`src/rtl/cursor_pkg.sv`:
```
// Shared types and constants for the cursor position controller.
// Optional build macro CURSOR_FRAME_SYNC_EN is used by cursor_position_ctrl.
package cursor_pkg;

    localparam int COORD_W  = 11;
    localparam int DELTA_W  = 9;
    localparam int SUM_W    = 13;
    localparam int SCREEN_W = 640;
    localparam int SCREEN_H = 480;

    typedef enum logic [1:0] {
        IDLE,
        SUM,
        CLAMP,
        EMIT
    } state_t;

endpackage

```
`src/rtl/cursor_axis_acc.sv`:
```
// One axis of the cursor accumulator: sign-extend, scale, add or subtract,
// then clamp to 0..LIMIT-1.
module cursor_axis_acc
    import cursor_pkg::*;
#(
    parameter int LIMIT  = SCREEN_W,
    parameter bit INVERT = 1'b0,
    parameter int SHIFT  = 0
) (
    input  logic                      clk,
    input  logic                      reset,
    input  logic                      sum_en,
    input  logic [COORD_W-1:0]        pos,
    input  logic signed [DELTA_W-1:0] delta,
    output logic [COORD_W-1:0]        clamped
);

    localparam logic signed [SUM_W-1:0] MAX_POS = SUM_W'(LIMIT - 1);

    logic signed [SUM_W-1:0] delta_ext;
    logic signed [SUM_W-1:0] pos_ext;
    logic signed [SUM_W-1:0] sum_d;
    logic signed [SUM_W-1:0] sum_q;

    assign delta_ext = {{(SUM_W-DELTA_W){delta[DELTA_W-1]}}, delta} <<< SHIFT;
    assign pos_ext   = {{(SUM_W-COORD_W){1'b0}}, pos};

    // Screen Y grows downward, so the Y axis subtracts the delta.
    assign sum_d = INVERT ? (pos_ext - delta_ext) : (pos_ext + delta_ext);

    always_ff @(posedge clk) begin
        if (reset) begin
            sum_q <= '0;
        end else if (sum_en) begin
            sum_q <= sum_d;
        end
    end

    always_comb begin
        clamped = sum_q[COORD_W-1:0];
        if (sum_q[SUM_W-1]) begin
            clamped = '0;
        end else if (sum_q > MAX_POS) begin
            clamped = COORD_W'(LIMIT - 1);
        end
    end

endmodule

```
`src/rtl/cursor_position_ctrl.sv`:
```
// Accumulates PS/2 relative motion into a clamped absolute cursor position.
// Define CURSOR_FRAME_SYNC_EN to update the visible cursor only on frame_start.
module cursor_position_ctrl
    import cursor_pkg::*;
#(
    parameter int H           = SCREEN_H,
    parameter int W           = SCREEN_W,
    parameter int SCALE_SHIFT = 0
) (
    input  logic               clk,
    input  logic               reset,
    input  logic               move_valid,
    output logic               move_ready,
    input  logic [DELTA_W-1:0] dx,
    input  logic [DELTA_W-1:0] dy,
    input  logic               btn_left,
    input  logic               frame_start,
    output logic [COORD_W-1:0] cursorX,
    output logic [COORD_W-1:0] cursorY,
    output logic               draw_req,
    output logic [COORD_W-1:0] draw_x,
    output logic [COORD_W-1:0] draw_y
);

    localparam logic [COORD_W-1:0] HOME_X = COORD_W'(W / 2);
    localparam logic [COORD_W-1:0] HOME_Y = COORD_W'(H / 2);

    state_t state_q;
    state_t state_d;

    logic signed [DELTA_W-1:0] dx_q;
    logic signed [DELTA_W-1:0] dy_q;
    logic                      btn_q;
    logic [COORD_W-1:0]        pend_x;
    logic [COORD_W-1:0]        pend_y;
    logic [COORD_W-1:0]        clamp_x;
    logic [COORD_W-1:0]        clamp_y;
    logic                      accept;
    logic                      load_vis;

    assign move_ready = (state_q == IDLE);
    assign accept     = move_valid & move_ready;

    always_comb begin
        state_d = state_q;
        unique case (state_q)
            IDLE:    if (accept) state_d = SUM;
            SUM:     state_d = CLAMP;
            CLAMP:   state_d = EMIT;
            EMIT:    state_d = IDLE;
            default: state_d = IDLE;
        endcase
    end

    always_ff @(posedge clk) begin
        if (reset) begin
            state_q  <= IDLE;
            dx_q     <= '0;
            dy_q     <= '0;
            btn_q    <= 1'b0;
            pend_x   <= HOME_X;
            pend_y   <= HOME_Y;
            draw_req <= 1'b0;
            draw_x   <= '0;
            draw_y   <= '0;
        end else begin
            state_q <= state_d;
            if (accept) begin
                dx_q  <= dx;
                dy_q  <= dy;
                btn_q <= btn_left;
            end
            if (state_q == CLAMP) begin
                pend_x <= clamp_x;
                pend_y <= clamp_y;
            end
            // draw_req is high for exactly the EMIT cycle.
            draw_req <= (state_q == CLAMP) && btn_q;
            if ((state_q == CLAMP) && btn_q) begin
                draw_x <= clamp_x;
                draw_y <= clamp_y;
            end
        end
    end

`ifdef CURSOR_FRAME_SYNC_EN
    assign load_vis = frame_start;
`else
    logic unused_frame_start;
    assign unused_frame_start = frame_start;
    assign load_vis = (state_q == EMIT);
`endif

    always_ff @(posedge clk) begin
        if (reset) begin
            cursorX <= HOME_X;
            cursorY <= HOME_Y;
        end else if (load_vis) begin
            cursorX <= pend_x;
            cursorY <= pend_y;
        end
    end

    cursor_axis_acc #(
        .LIMIT  (W),
        .INVERT (1'b0),
        .SHIFT  (SCALE_SHIFT)
    ) u_acc_x (
        .clk     (clk),
        .reset   (reset),
        .sum_en  (state_q == SUM),
        .pos     (pend_x),
        .delta   (dx_q),
        .clamped (clamp_x)
    );

    cursor_axis_acc #(
        .LIMIT  (H),
        .INVERT (1'b1),
        .SHIFT  (SCALE_SHIFT)
    ) u_acc_y (
        .clk     (clk),
        .reset   (reset),
        .sum_en  (state_q == SUM),
        .pos     (pend_y),
        .delta   (dy_q),
        .clamped (clamp_y)
    );

endmodule

```
`config.mk`:
```
export PLATFORM = ihp-sg13g2
export DESIGN_NAME = cursor_position_ctrl
export DESIGN_NICKNAME = d
export VERILOG_FILES = /design/src/rtl/cursor_pkg.sv /design/src/rtl/cursor_axis_acc.sv /design/src/rtl/cursor_position_ctrl.sv
export SDC_FILE = /design/constraint.sdc
export NUM_CORES = 1
export LEC_CHECK = 0
export BUFFER_PORTS_ARGS = -buffer_cell sg13g2_buf_1
export CAP_MARGIN = 5
export CORE_MARGIN = 22
export CORE_UTILIZATION = 35
export DETAILED_ROUTE_END_ITERATION = 10
export PLACE_DENSITY = 0.55
export SETUP_SLACK_MARGIN = 0.15
export SLEW_MARGIN = 10
export SYNTH_ARGS = -nofsm -noshare
export SYNTH_HDL_FRONTEND = slang
export SYNTH_SLANG_ARGS = --single-unit
```
`constraint.sdc`:
```
create_clock -name clk -period 2.5 [get_ports clk]
set_clock_uncertainty 0.2 [all_clocks]
set_input_delay 0.25 -clock clk [delete_from_list [all_inputs] [get_ports clk]]
set_output_delay 0.25 -clock clk [all_outputs]
set_load 0.01 [all_outputs]
```
==> impl_metrics.ini, run 1 <==
[global_routing]
grt_pass1_vias = 4734
grt_pass1_wl_um = 31100
antenna_found_initial = 0
grt.total_usage_pct = 6.03
grt_overflow = 0
grt_max_degree = 17
grtUsagemetal2_pct = 16.3
gr-max-usage-layer = Metal2
use_metal3_pct = 8.65
gr-usage-metal4_pct = 0

[floorplan]
die_h_um = 212
taps = 0
initial_utilization_pct = 35.3
num_rows = 44
core-area_um2 = 27900
dieWidth_um = 212
die-area_um2 = 44800
io_pins = 69

[pwr]
leakage_nw = 1030
peakVddDrop_uv = 8190
p_per_area_nw_per_um2 = 341

[worst_setup_path]
cpMostUsedCell = a221oi_1
crit_end = u_acc_y.sum_q[8]
r2r_setup_slack_ns = 0.68
crit_cells = 7
critPathRequiredTime_ns = 2.46
r2r_start = pend_y[1]
crit_fanout = 5
setup.worst_path.start_class = register
crit_start = pend_y[1]
max_stage_delay_ns = 0.25
worstReg2RegEnd = u_acc_y.sum_q[8]
end_kind = register
arrival_ns = 1.78
cpMaxStageDelayCell = a22oi_1
cp_top_family = compound AO/OA/AOI/OAI gates
rr_worst_depth = 7
critPathBufInv = 0
critPathKind = register to register
path_cells = nand2b_1 > a221oi_1 > o21ai_1 > a21o_2 > a22oi_1 > mux2_1 > a221oi_1

[timing]
hold_viol_final = 0
max_freq_mhz = 550
worstMarginPinSlew_ns = 0.293
rsz0062_at_grt = no
setup_viol = 0
slew_violations = 0
finalCriticalPeriod_ns = 1.82
fin_crit_sh_pct = 72.8
finalSetupTns_ns = 0
relSlewSlack_pct = 88.3
drv_fanout = 1

[status]
violations = fanout limit
status = complete, but fails checks

[layout]
drive_gt1_share_pct = 2.57
finalNetCount = 872
fillers = 1750
num_antenna_cells = 0
multi_input_area_um2 = 4180
area_growth_pct = 22.6
utilization_pct = 43.3
regArea_um2 = 5090

[clock_tree]
cts_buffer_depth = 2
cts_setup_buffers = 0
root_buffer = buf_8
cts_buffers = 17
cts_sinks = 104
cts_tree = done
path_clk_slew_ns = 0.03
ctsHtreeMaxLevel = 4
clock_latency_ns = 0.30

[synthesis]
yosysWarnings = 1
ys_ff_latch = 104
seq_area_frac_synth_pct = 51.8
synth_cell_types = 35
yosys.area.top_type_share_pct = 51.8
synth_top_area_cell = dfrbpq_1
syn_area_per_cell_um2 = 15.1
synth_area_um2 = 9840
synthCells = 650
yosys-top-cells-area = dfrbpq_1 (52%), nand2_1 (12%), a21oi_1 (8.7%)

[place]
gp_congestion = 0.534
dp_hpwl_um = 15700
io_buffers = 61

[flow_run]
cap_violations = 0

[detailed_routing]
vias = 4572
drt_iter0_drc = 169
drtAntennaViolNets = 0
wl_um = 19400
drt-vias-per-instance = 5.35
avgRoutedWirePerCell_um = 22.7
drc_errors = 0
dr.pass1.iters = 4

[min_path]
min_path_type = register to register
worstHoldStart = draw_y[6]
[worst min-delay path by stage]
stage / depth (start not counted) / endpoint / slack [ns]
2_1_floorplan: 2 / u_acc_y.sum_q[2] / 0.07
3_3_place_gp: 2 / cursorY[0] / 0.09
3_5_place_dp: 2 / u_acc_y.sum_q[4] / 0.09
4_1_cts: 2 / draw_y[6] / 0.1
5_1_grt: 2 / draw_x[9] / 0.12
6_report: 2 / draw_y[6] / 0.1
[power breakdown]
part           total [mW]  switching (mW)  internal, mW
Combinational       0.291           0.177         0.113
Clock                1.47           0.500         0.968
Sequential           2.35          0.0406          2.31
Total                4.11           0.718          3.39
[stage by stage]
stage | worst slack, ns | instances | hold WS [ns] | instance area, µm² | power (mW)
2_1_floorplan | 0.932 | 758 | 0.0732 | 10600 | 2.57
3_3_place_gp | 0.704 | 809 | 0.0860 | 10900 | 2.64
3_5_place_dp | 0.677 | 809 | 0.0904 | 10900 | 2.64
4_1_cts | 0.670 | 855 | 0.0989 | 12100 | 4.15
5_1_grt | 0.570 | 855 | 0.116 | 12100 | 4.25
6_report | 0.681 | 855 | 0.0958 | 12100 | 4.11
[sequential cells by signal, summed over array words and instances, names as in the netlist, 10 cells and up]
| signal | cells |
|---|---|
| draw_x | 10 |
| pend_x | 10 |
| u_acc_y.sum_q | 12 |
| u_acc_x.sum_q | 13 |
| cursorX | 10 |
[worst register-to-register path, stage delays in order (launching register included)]
cell and delay [ns]:
dfrbpq_1 0.23, nand2b_1 0.10, a221oi_1 0.23, o21ai_1 0.16, a21o_2 0.18, a22oi_1 0.25, mux2_1 0.23, a221oi_1 0.11
[kinds of logic after synthesis]
logic type             after synthesis  synth area share (%)
multiplexers                         5                 0.941
XOR/XNOR                            24                  3.54
other                                2                 0.148
AO/OA/AOI/OAI                      140                  13.6
buffers and inverters               71                  5.55
AND/OR/NAND/NOR                    304                  24.5
flip-flops                         104                  51.8
[synth_stat cells]
cell      count
buf_1        44
buf_2         2
nor2_1       67
nand2_1     158
buf_8         2
a21o_1        3
nor3_1       10
mux2_1        4
or2_1         2
nand2b_1     12
inv_1        19
and3_1        1
nor2_2        1
nor2b_2       1
buf_4         4
tiehi         1
nand3_1      16
a21o_2        1
xor2_1        7
nor4_1        5
a21oi_2       1
nand4_1       3
a221oi_1      7
dfrbpq_1    104
a22oi_1       3
mux2_2        1
nand3b_1      3
and2_1       10
nor2b_1      11
or4_1         3
tielo         1
xnor2_1      17
a21oi_1      94
o21ai_1      31
and4_1        1
[per-layer routing]
metal | share of wire [%] | routed length (µm) | up-vias
Metal3 | 39 | 7570 | 43
Metal4 | 1.2 | 228 | 0
Metal2 | 60 | 11600 | 2013
Metal1 | - | - | 2516
Metal5 | 0 | 0 | -
[cell type report]
class                   instances  area share (%)
clock buffers                  17            6.21
clock inverters                 8           0.361
inverters                      19           0.857
multi-input cells             473            34.7
flip-flops and latches        104            42.2
tie cells                     110            6.62
repair buffers                124            9.04
[repair_timing]
| item | 4_1_cts | 5_1_grt |
|---|---|---|
| hold buffers | 21 | 0 |
| gates resized for setup | 0 | 0 |
| hold endpoints to repair | 21 | 0 |
[cells in the final DEF (no fill, tap or decap), drive strengths merged, types with 4 or more instances in the layout]
master and instances:
nand2 158, buf 120, dfrbpq 104, tiehi 104
a21oi 95, nor2 68, o21ai 31, inv 27
dlygate4sd3 21, xnor2 17, nand3 16, nand2b 12
nor2b 12, and2 10, nor3 10, a221oi 7
xor2 7, tielo 6, nor4 5, mux2 5
a21o 4
Note: power is estimated with default switching activity, not from simulation.
==> run 2: changes to the inputs <==
Settings changed: PLACE_DENSITY 0.55 to 0.57.
Clock period 2.5 ns to 1.48 ns, I/O delays scaled along.
==> run 2 against run 1 <==
Against the previous run:
- the run ends with fanout limit, setup timing unresolved
- combinational power is 99% higher
- final area is 6.0% higher
- cell count is 8.5% higher
- first-iteration DRC count stayed put
- core utilization is 2.6 points higher
- hold slack worse by 0.078 ns
- non-clock buffer count is 67 higher
- worst setup slack worse by 0.89 ns
- register-to-register slack worse by 0.89 ns
- routed wire length is 3.9% higher
- largest cell class unchanged
==> impl_metrics.ini, run 2 (synthesis gave the netlist of run 1 again) <==
[status]
status = complete, but fails checks
violations = fanout limit, setup timing

[detailed_routing]
drtAntennaViolNets = 0
drc_errors = 0
avgRoutedWirePerCell_um = 21.8
wl_um = 20200
drt_iter0_drc = 169
dr.pass1.iters = 4
vias = 4779
drt-vias-per-instance = 5.15

[flow_run]
cap_violations = 0

[pwr]
p_per_area_nw_per_um2 = 554
combPwrFrac_pct = 8.2
p_sw_share_pct = 17.8
total_power_mw = 7.09
leakage_nw = 991
clkPwrFrac_pct = 35.9
peakVddDrop_uv = 11900
seq_power_share_pct = 55.9
power_switching_mw = 1.26
intPower_mw = 5.82

[floorplan]
io_pins = 69
num_rows = 44
core-area_um2 = 27900
taps = 0
dieWidth_um = 212
die_h_um = 212
die-area_um2 = 44800
initial_utilization_pct = 35.3

[clock_tree]
cts_tree = done
path_clk_slew_ns = 0.03
root_buffer = buf_8
cts_sinks = 104
cts_buffer_depth = 2
ctsHtreeMaxLevel = 4
clock_latency_ns = 0.30
cts_buffers = 17

[layout]
num_antenna_cells = 0
reg_top3 = u_acc_x.sum_q (13), u_acc_y.sum_q (12)
layout_common_cells = buf_1 (156), nand2_1 (153), tiehi (104), dfrbpq_1 (94), a21oi_1 (89)
final_common_cell = buf_1
area_growth_pct = 29.9
regMostFlops = u_acc_x.sum_q
finalNetCount = 939
drive_gt1_share_pct = 8.30
largest_reg_flops = 13
fillers = 1747
stdcell_area_um2 = 12800

[min_path]
min_path_type = input pin to register
worstHoldStart = reset

[worst_setup_path]
crit_start = dy_q[1]
r2r_start = dy_q[1]
arrival_ns = 1.67
critPathKind = register to register
setup.worst_path.start_class = register
critPathRequiredTime_ns = 1.46
crit_fanout = 3
end_kind = register

[timing]
finalSetupTns_ns = -0.976
worstMarginPinSlew_ns = 0.225
fin_crit_sh_pct = 114
setup_viol = 9
worst_slack_ns = -0.213
drv_fanout = 1
relSlewSlack_pct = 91.0
hold_viol_final = 0
finalCriticalPeriod_ns = 1.69
max_freq_mhz = 591
rsz0062_at_grt = yes
slew_violations = 0

[place]
io_buffers = 61
placed_area_um2 = 11300
gp_congestion = 0.513
dp_hpwl_um = 15700

[global_routing]
grt_max_degree = 17
grt_pass1_vias = 4865
antenna_found_initial = 0
grt_pass1_wl_um = 31700
grt_overflow = 0
grt.total_usage_pct = 6.22
[run 2: worst max-delay path: stages (launching register included)]
cell and delay (ns):
dfrbpq_2 0.18, nand2b_1 0.09, buf_1 0.09, buf_1 0.07, buf_1 0.06, buf_1 0.06, buf_1 0.06, buf_1 0.07
buf_1 0.07, buf_1 0.07, buf_2 0.07, buf_1 0.06, buf_1 0.06, o21ai_1 0.05, xnor2_1 0.15, nand2_2 0.08
a21oi_2 0.06
[run 2: layout make-up]
type | instances | area [µm²] | area share [%]
flip-flops and latches | 104 | 5110 | 40.0
clock inverters | 8 | 43.5 | 0.341
inverters | 19 | 105 | 0.823
multi-input cells | 473 | 4290 | 33.6
clock buffers | 23 | 793 | 6.20
repair buffers | 191 | 1630 | 12.8
tie cells | 110 | 798 | 6.25
[run 2: repair_timing]
item                                    in CTS  in global routing
gates resized for setup                     22                 20
pin swaps                                   22                 15
hold buffers                                20                  0
endpoints found under the setup margin      37                 40
hold endpoints to repair                    20                  0
setup buffers                               20                  2
[run 2: worst paths after layout]
check | endpoint | slack, ns | cells after the start
hold / removal | pend_x[0] | 0.02 | 3
setup reg to reg | u_acc_y.sum_q[2] | -0.21 | 16
setup / recovery | u_acc_y.sum_q[2] | -0.21 | 16
hold reg to reg | cursorY[1] | 0.09 | 2
[run 2: power groups by stage]
| stage | registers (mW) | logic, mW | clock network [mW] |
|---|---|---|---|
| after global routing | 3.97 | 0.650 | 2.71 |
| after global placement | 3.99 | 0.503 | 0 |
| after floorplan | 3.97 | 0.367 | 0 |
| final | 3.96 | 0.578 | 2.54 |
| after detailed placement | 4.00 | 0.504 | 0 |
| after CTS | 3.96 | 0.559 | 2.60 |
[run 2: metrics by stage]
stage / std cells / setup WS, ns / util [%] / hold WS [ns]
after global placement: 855 / -0.132 / 40.5 / 0.0843
after detailed placement: 855 / -0.157 / 40.5 / 0.0879
after CTS: 926 / -0.144 / 45.6 / 0.0156
after floorplan: 758 / -0.0707 / - / 0.0490
final: 928 / -0.213 / 45.9 / 0.0182
after global routing: 928 / -0.273 / 45.9 / 0.0391
[run 2: metal layers]
layer	vias up	global-route usage [%]	routed length [µm]
Metal1	2655	-	-
Metal2	2054	16.8	11900
Metal3	70	8.96	7990
Metal4	0	0	334
Metal5	-	0	0
==> run 3: changes to the inputs <==
Settings changed: CAP_MARGIN 5 to default, HOLD_SLACK_MARGIN from default to 0.1.
==> run 3 against run 2 <==
Against the previous run:
- the flow still finishes with violations (fanout limit, setup timing)
- critical path type unchanged
- first-iteration DRC count fell by 11%
- routed wire length rose by 0.64%
- cell count rose by 0.43%
- final area rose by 0.51%
- critical endpoint unchanged
- combinational power barely moved
- clock-buffer cell count did not move
- clock power barely moved
- flip-flop and latch count did not move
- register-to-register slack barely moved
- global-route usage barely moved
- largest cell class unchanged
- worst setup slack improved by 0.0015 ns
- hold slack improved by 0.077 ns
==> impl_metrics.ini, run 3 (synthesis gave the netlist of run 1 again) <==
[place]
io_buffers = 61
placed_cells = 855
gp_congestion = 0.513
dp_hpwl_um = 15700

[worst_setup_path]
path_cells = nand2b_1 > buf_1 > buf_1 > buf_1 > buf_1 > buf_1 > buf_1 > buf_1 > buf_1 > buf_2 > buf_1 > buf_1 > o21ai_1 > xnor2_1 > nand2_2 > a21oi_2
setup.worst_path.start_class = register
end_kind = register
max_stage_delay_ns = 0.18
arrival_ns = 1.67
cpMostUsedCell = buf_1
cp_top_family = buffers and inverters
cpMaxStageDelayCell = dfrbpq_2
critPathKind = register to register
critPathRequiredTime_ns = 1.46
crit_fanout = 3
critPathBufInv = 11

[global_routing]
grt_max_degree = 17
grt_overflow = 0
grt.total_usage_pct = 6.26
grt_pass1_vias = 4895
antenna_found_initial = 0
grt_pass1_wl_um = 31900

[status]
violations = fanout limit, setup timing
status = complete, but fails checks

[pwr]
p_per_area_nw_per_um2 = 552
leakage_nw = 988
peakVddDrop_uv = 11900

[detailed_routing]
drc_errors = 0
wl_metal3_um = 8020
wl_metal2_um = 12000
vias = 4801
drt_iter0_drc = 150
drt-vias-per-instance = 5.15
dr_wl_metal4_um = 334
drtAntennaViolNets = 0
wl_um = 20300
dr.pass1.iters = 4
avgRoutedWirePerCell_um = 21.8

[layout]
num_antenna_cells = 0
reg_top3 = u_acc_x.sum_q (13), u_acc_y.sum_q (12)
layout_common_cells = buf_1 (156), nand2_1 (153), tiehi (104), dfrbpq_1 (94), a21oi_1 (89)
area_growth_pct = 30.6
drive_gt1_share_pct = 8.26
regMostFlops = u_acc_x.sum_q
instances_no_fill = 932
final_common_cell = buf_1
finalNetCount = 943
largest_reg_flops = 13

[clock_tree]
cts_sinks = 104
path_clk_slew_ns = 0.03
cts_buffers = 17
cts_buffer_depth = 2
root_buffer = buf_8
ctsHtreeMaxLevel = 4
cts_tree = done
clock_latency_ns = 0.30

[floorplan]
core-area_um2 = 27900
dieWidth_um = 212
io_pins = 69
die-area_um2 = 44800
num_rows = 44
initial_utilization_pct = 35.3
taps = 0
die_h_um = 212

[timing]
setup_viol = 9
worst_slack_ns = -0.212
finalHoldWorstSlack_ns = 0.0952
fin_crit_sh_pct = 114
relSlewSlack_pct = 90.9
hold_viol_final = 0
worstMarginPinSlew_ns = 0.228
slew_violations = 0
finalCriticalPeriod_ns = 1.69
rsz0062_at_grt = yes
max_freq_mhz = 591
drv_fanout = 1

[min_path]
min_path_type = register to register

[flow_run]
cap_violations = 0
==> run 3: cell type report <==
class / instances / area [µm²]
clock buffer: 23 / 793
clock inverter: 8 / 43.5
fill: 1742 / 15000
inverter: 19 / 105
multi-input combinational: 473 / 4290
sequential: 104 / 5110
tie: 110 / 798
timing repair buffer: 195 / 1700
==> run 3: timing repair <==
item                                   CTS  global route
endpoints found under the hold margin   28             0
pin swaps                               22            15
hold buffers                            24             0
gates resized for setup                 22            20
setup buffers                           20             2
setup endpoints to repair               37            40
==> run 3: path summary, 6_finish.rpt <==
path | start | end | slack, ns | cells past startpoint
setup / recovery | dy_q[1] | u_acc_y.sum_q[2] | -0.21 | 16
hold / removal | cursorY[3] | cursorY[3] | 0.1 | 2
setup reg to reg | dy_q[1] | u_acc_y.sum_q[2] | -0.21 | 16
hold reg to reg | cursorY[3] | cursorY[3] | 0.1 | 2
==> run 3: routing by layer <==
metal / GRT usage (%) / part of all wire (%) / vias up
Metal1: - / - / 2662
Metal2: 17.0 / 59 / 2073
Metal3: 8.99 / 39 / 66
Metal4: 0 / 1.6 / 0
Metal5: 0 / 0 / -
==> run 3: metrics by stage <==
step                      setup TNS (ns)  power, mW  cell area [µm²]  util (%)  setup WS [ns]
after detailed placement          -0.684       4.50            11300      40.5         -0.157
after CTS                         -0.782       7.13            12800      45.8         -0.144
after floorplan                  -0.0958       4.34            10600         -        -0.0707
after global placement            -0.558       4.50            11300      40.5         -0.132
final                              -1.03       7.09            12800      46.1         -0.212
after global routing               -2.04       7.34            12800      46.1         -0.273
==> run 3: where the power goes <==
group | switching [mW] | internal [mW]
Sequential | 0.0601 | 3.90
Combinational | 0.341 | 0.241
Clock | 0.866 | 1.68
Total | 1.27 | 5.82
==> run 3: worst reg2reg max path, stage by stage, from the launching register on <==
cell	delay [ns]
dfrbpq_2	0.18
nand2b_1	0.09
buf_1	0.09
buf_1	0.07
buf_1	0.06
buf_1	0.06
buf_1	0.06
buf_1	0.07
buf_1	0.07
buf_1	0.07
buf_2	0.07
buf_1	0.06
buf_1	0.06
o21ai_1	0.05
xnor2_1	0.15
nand2_2	0.08
a21oi_2	0.06
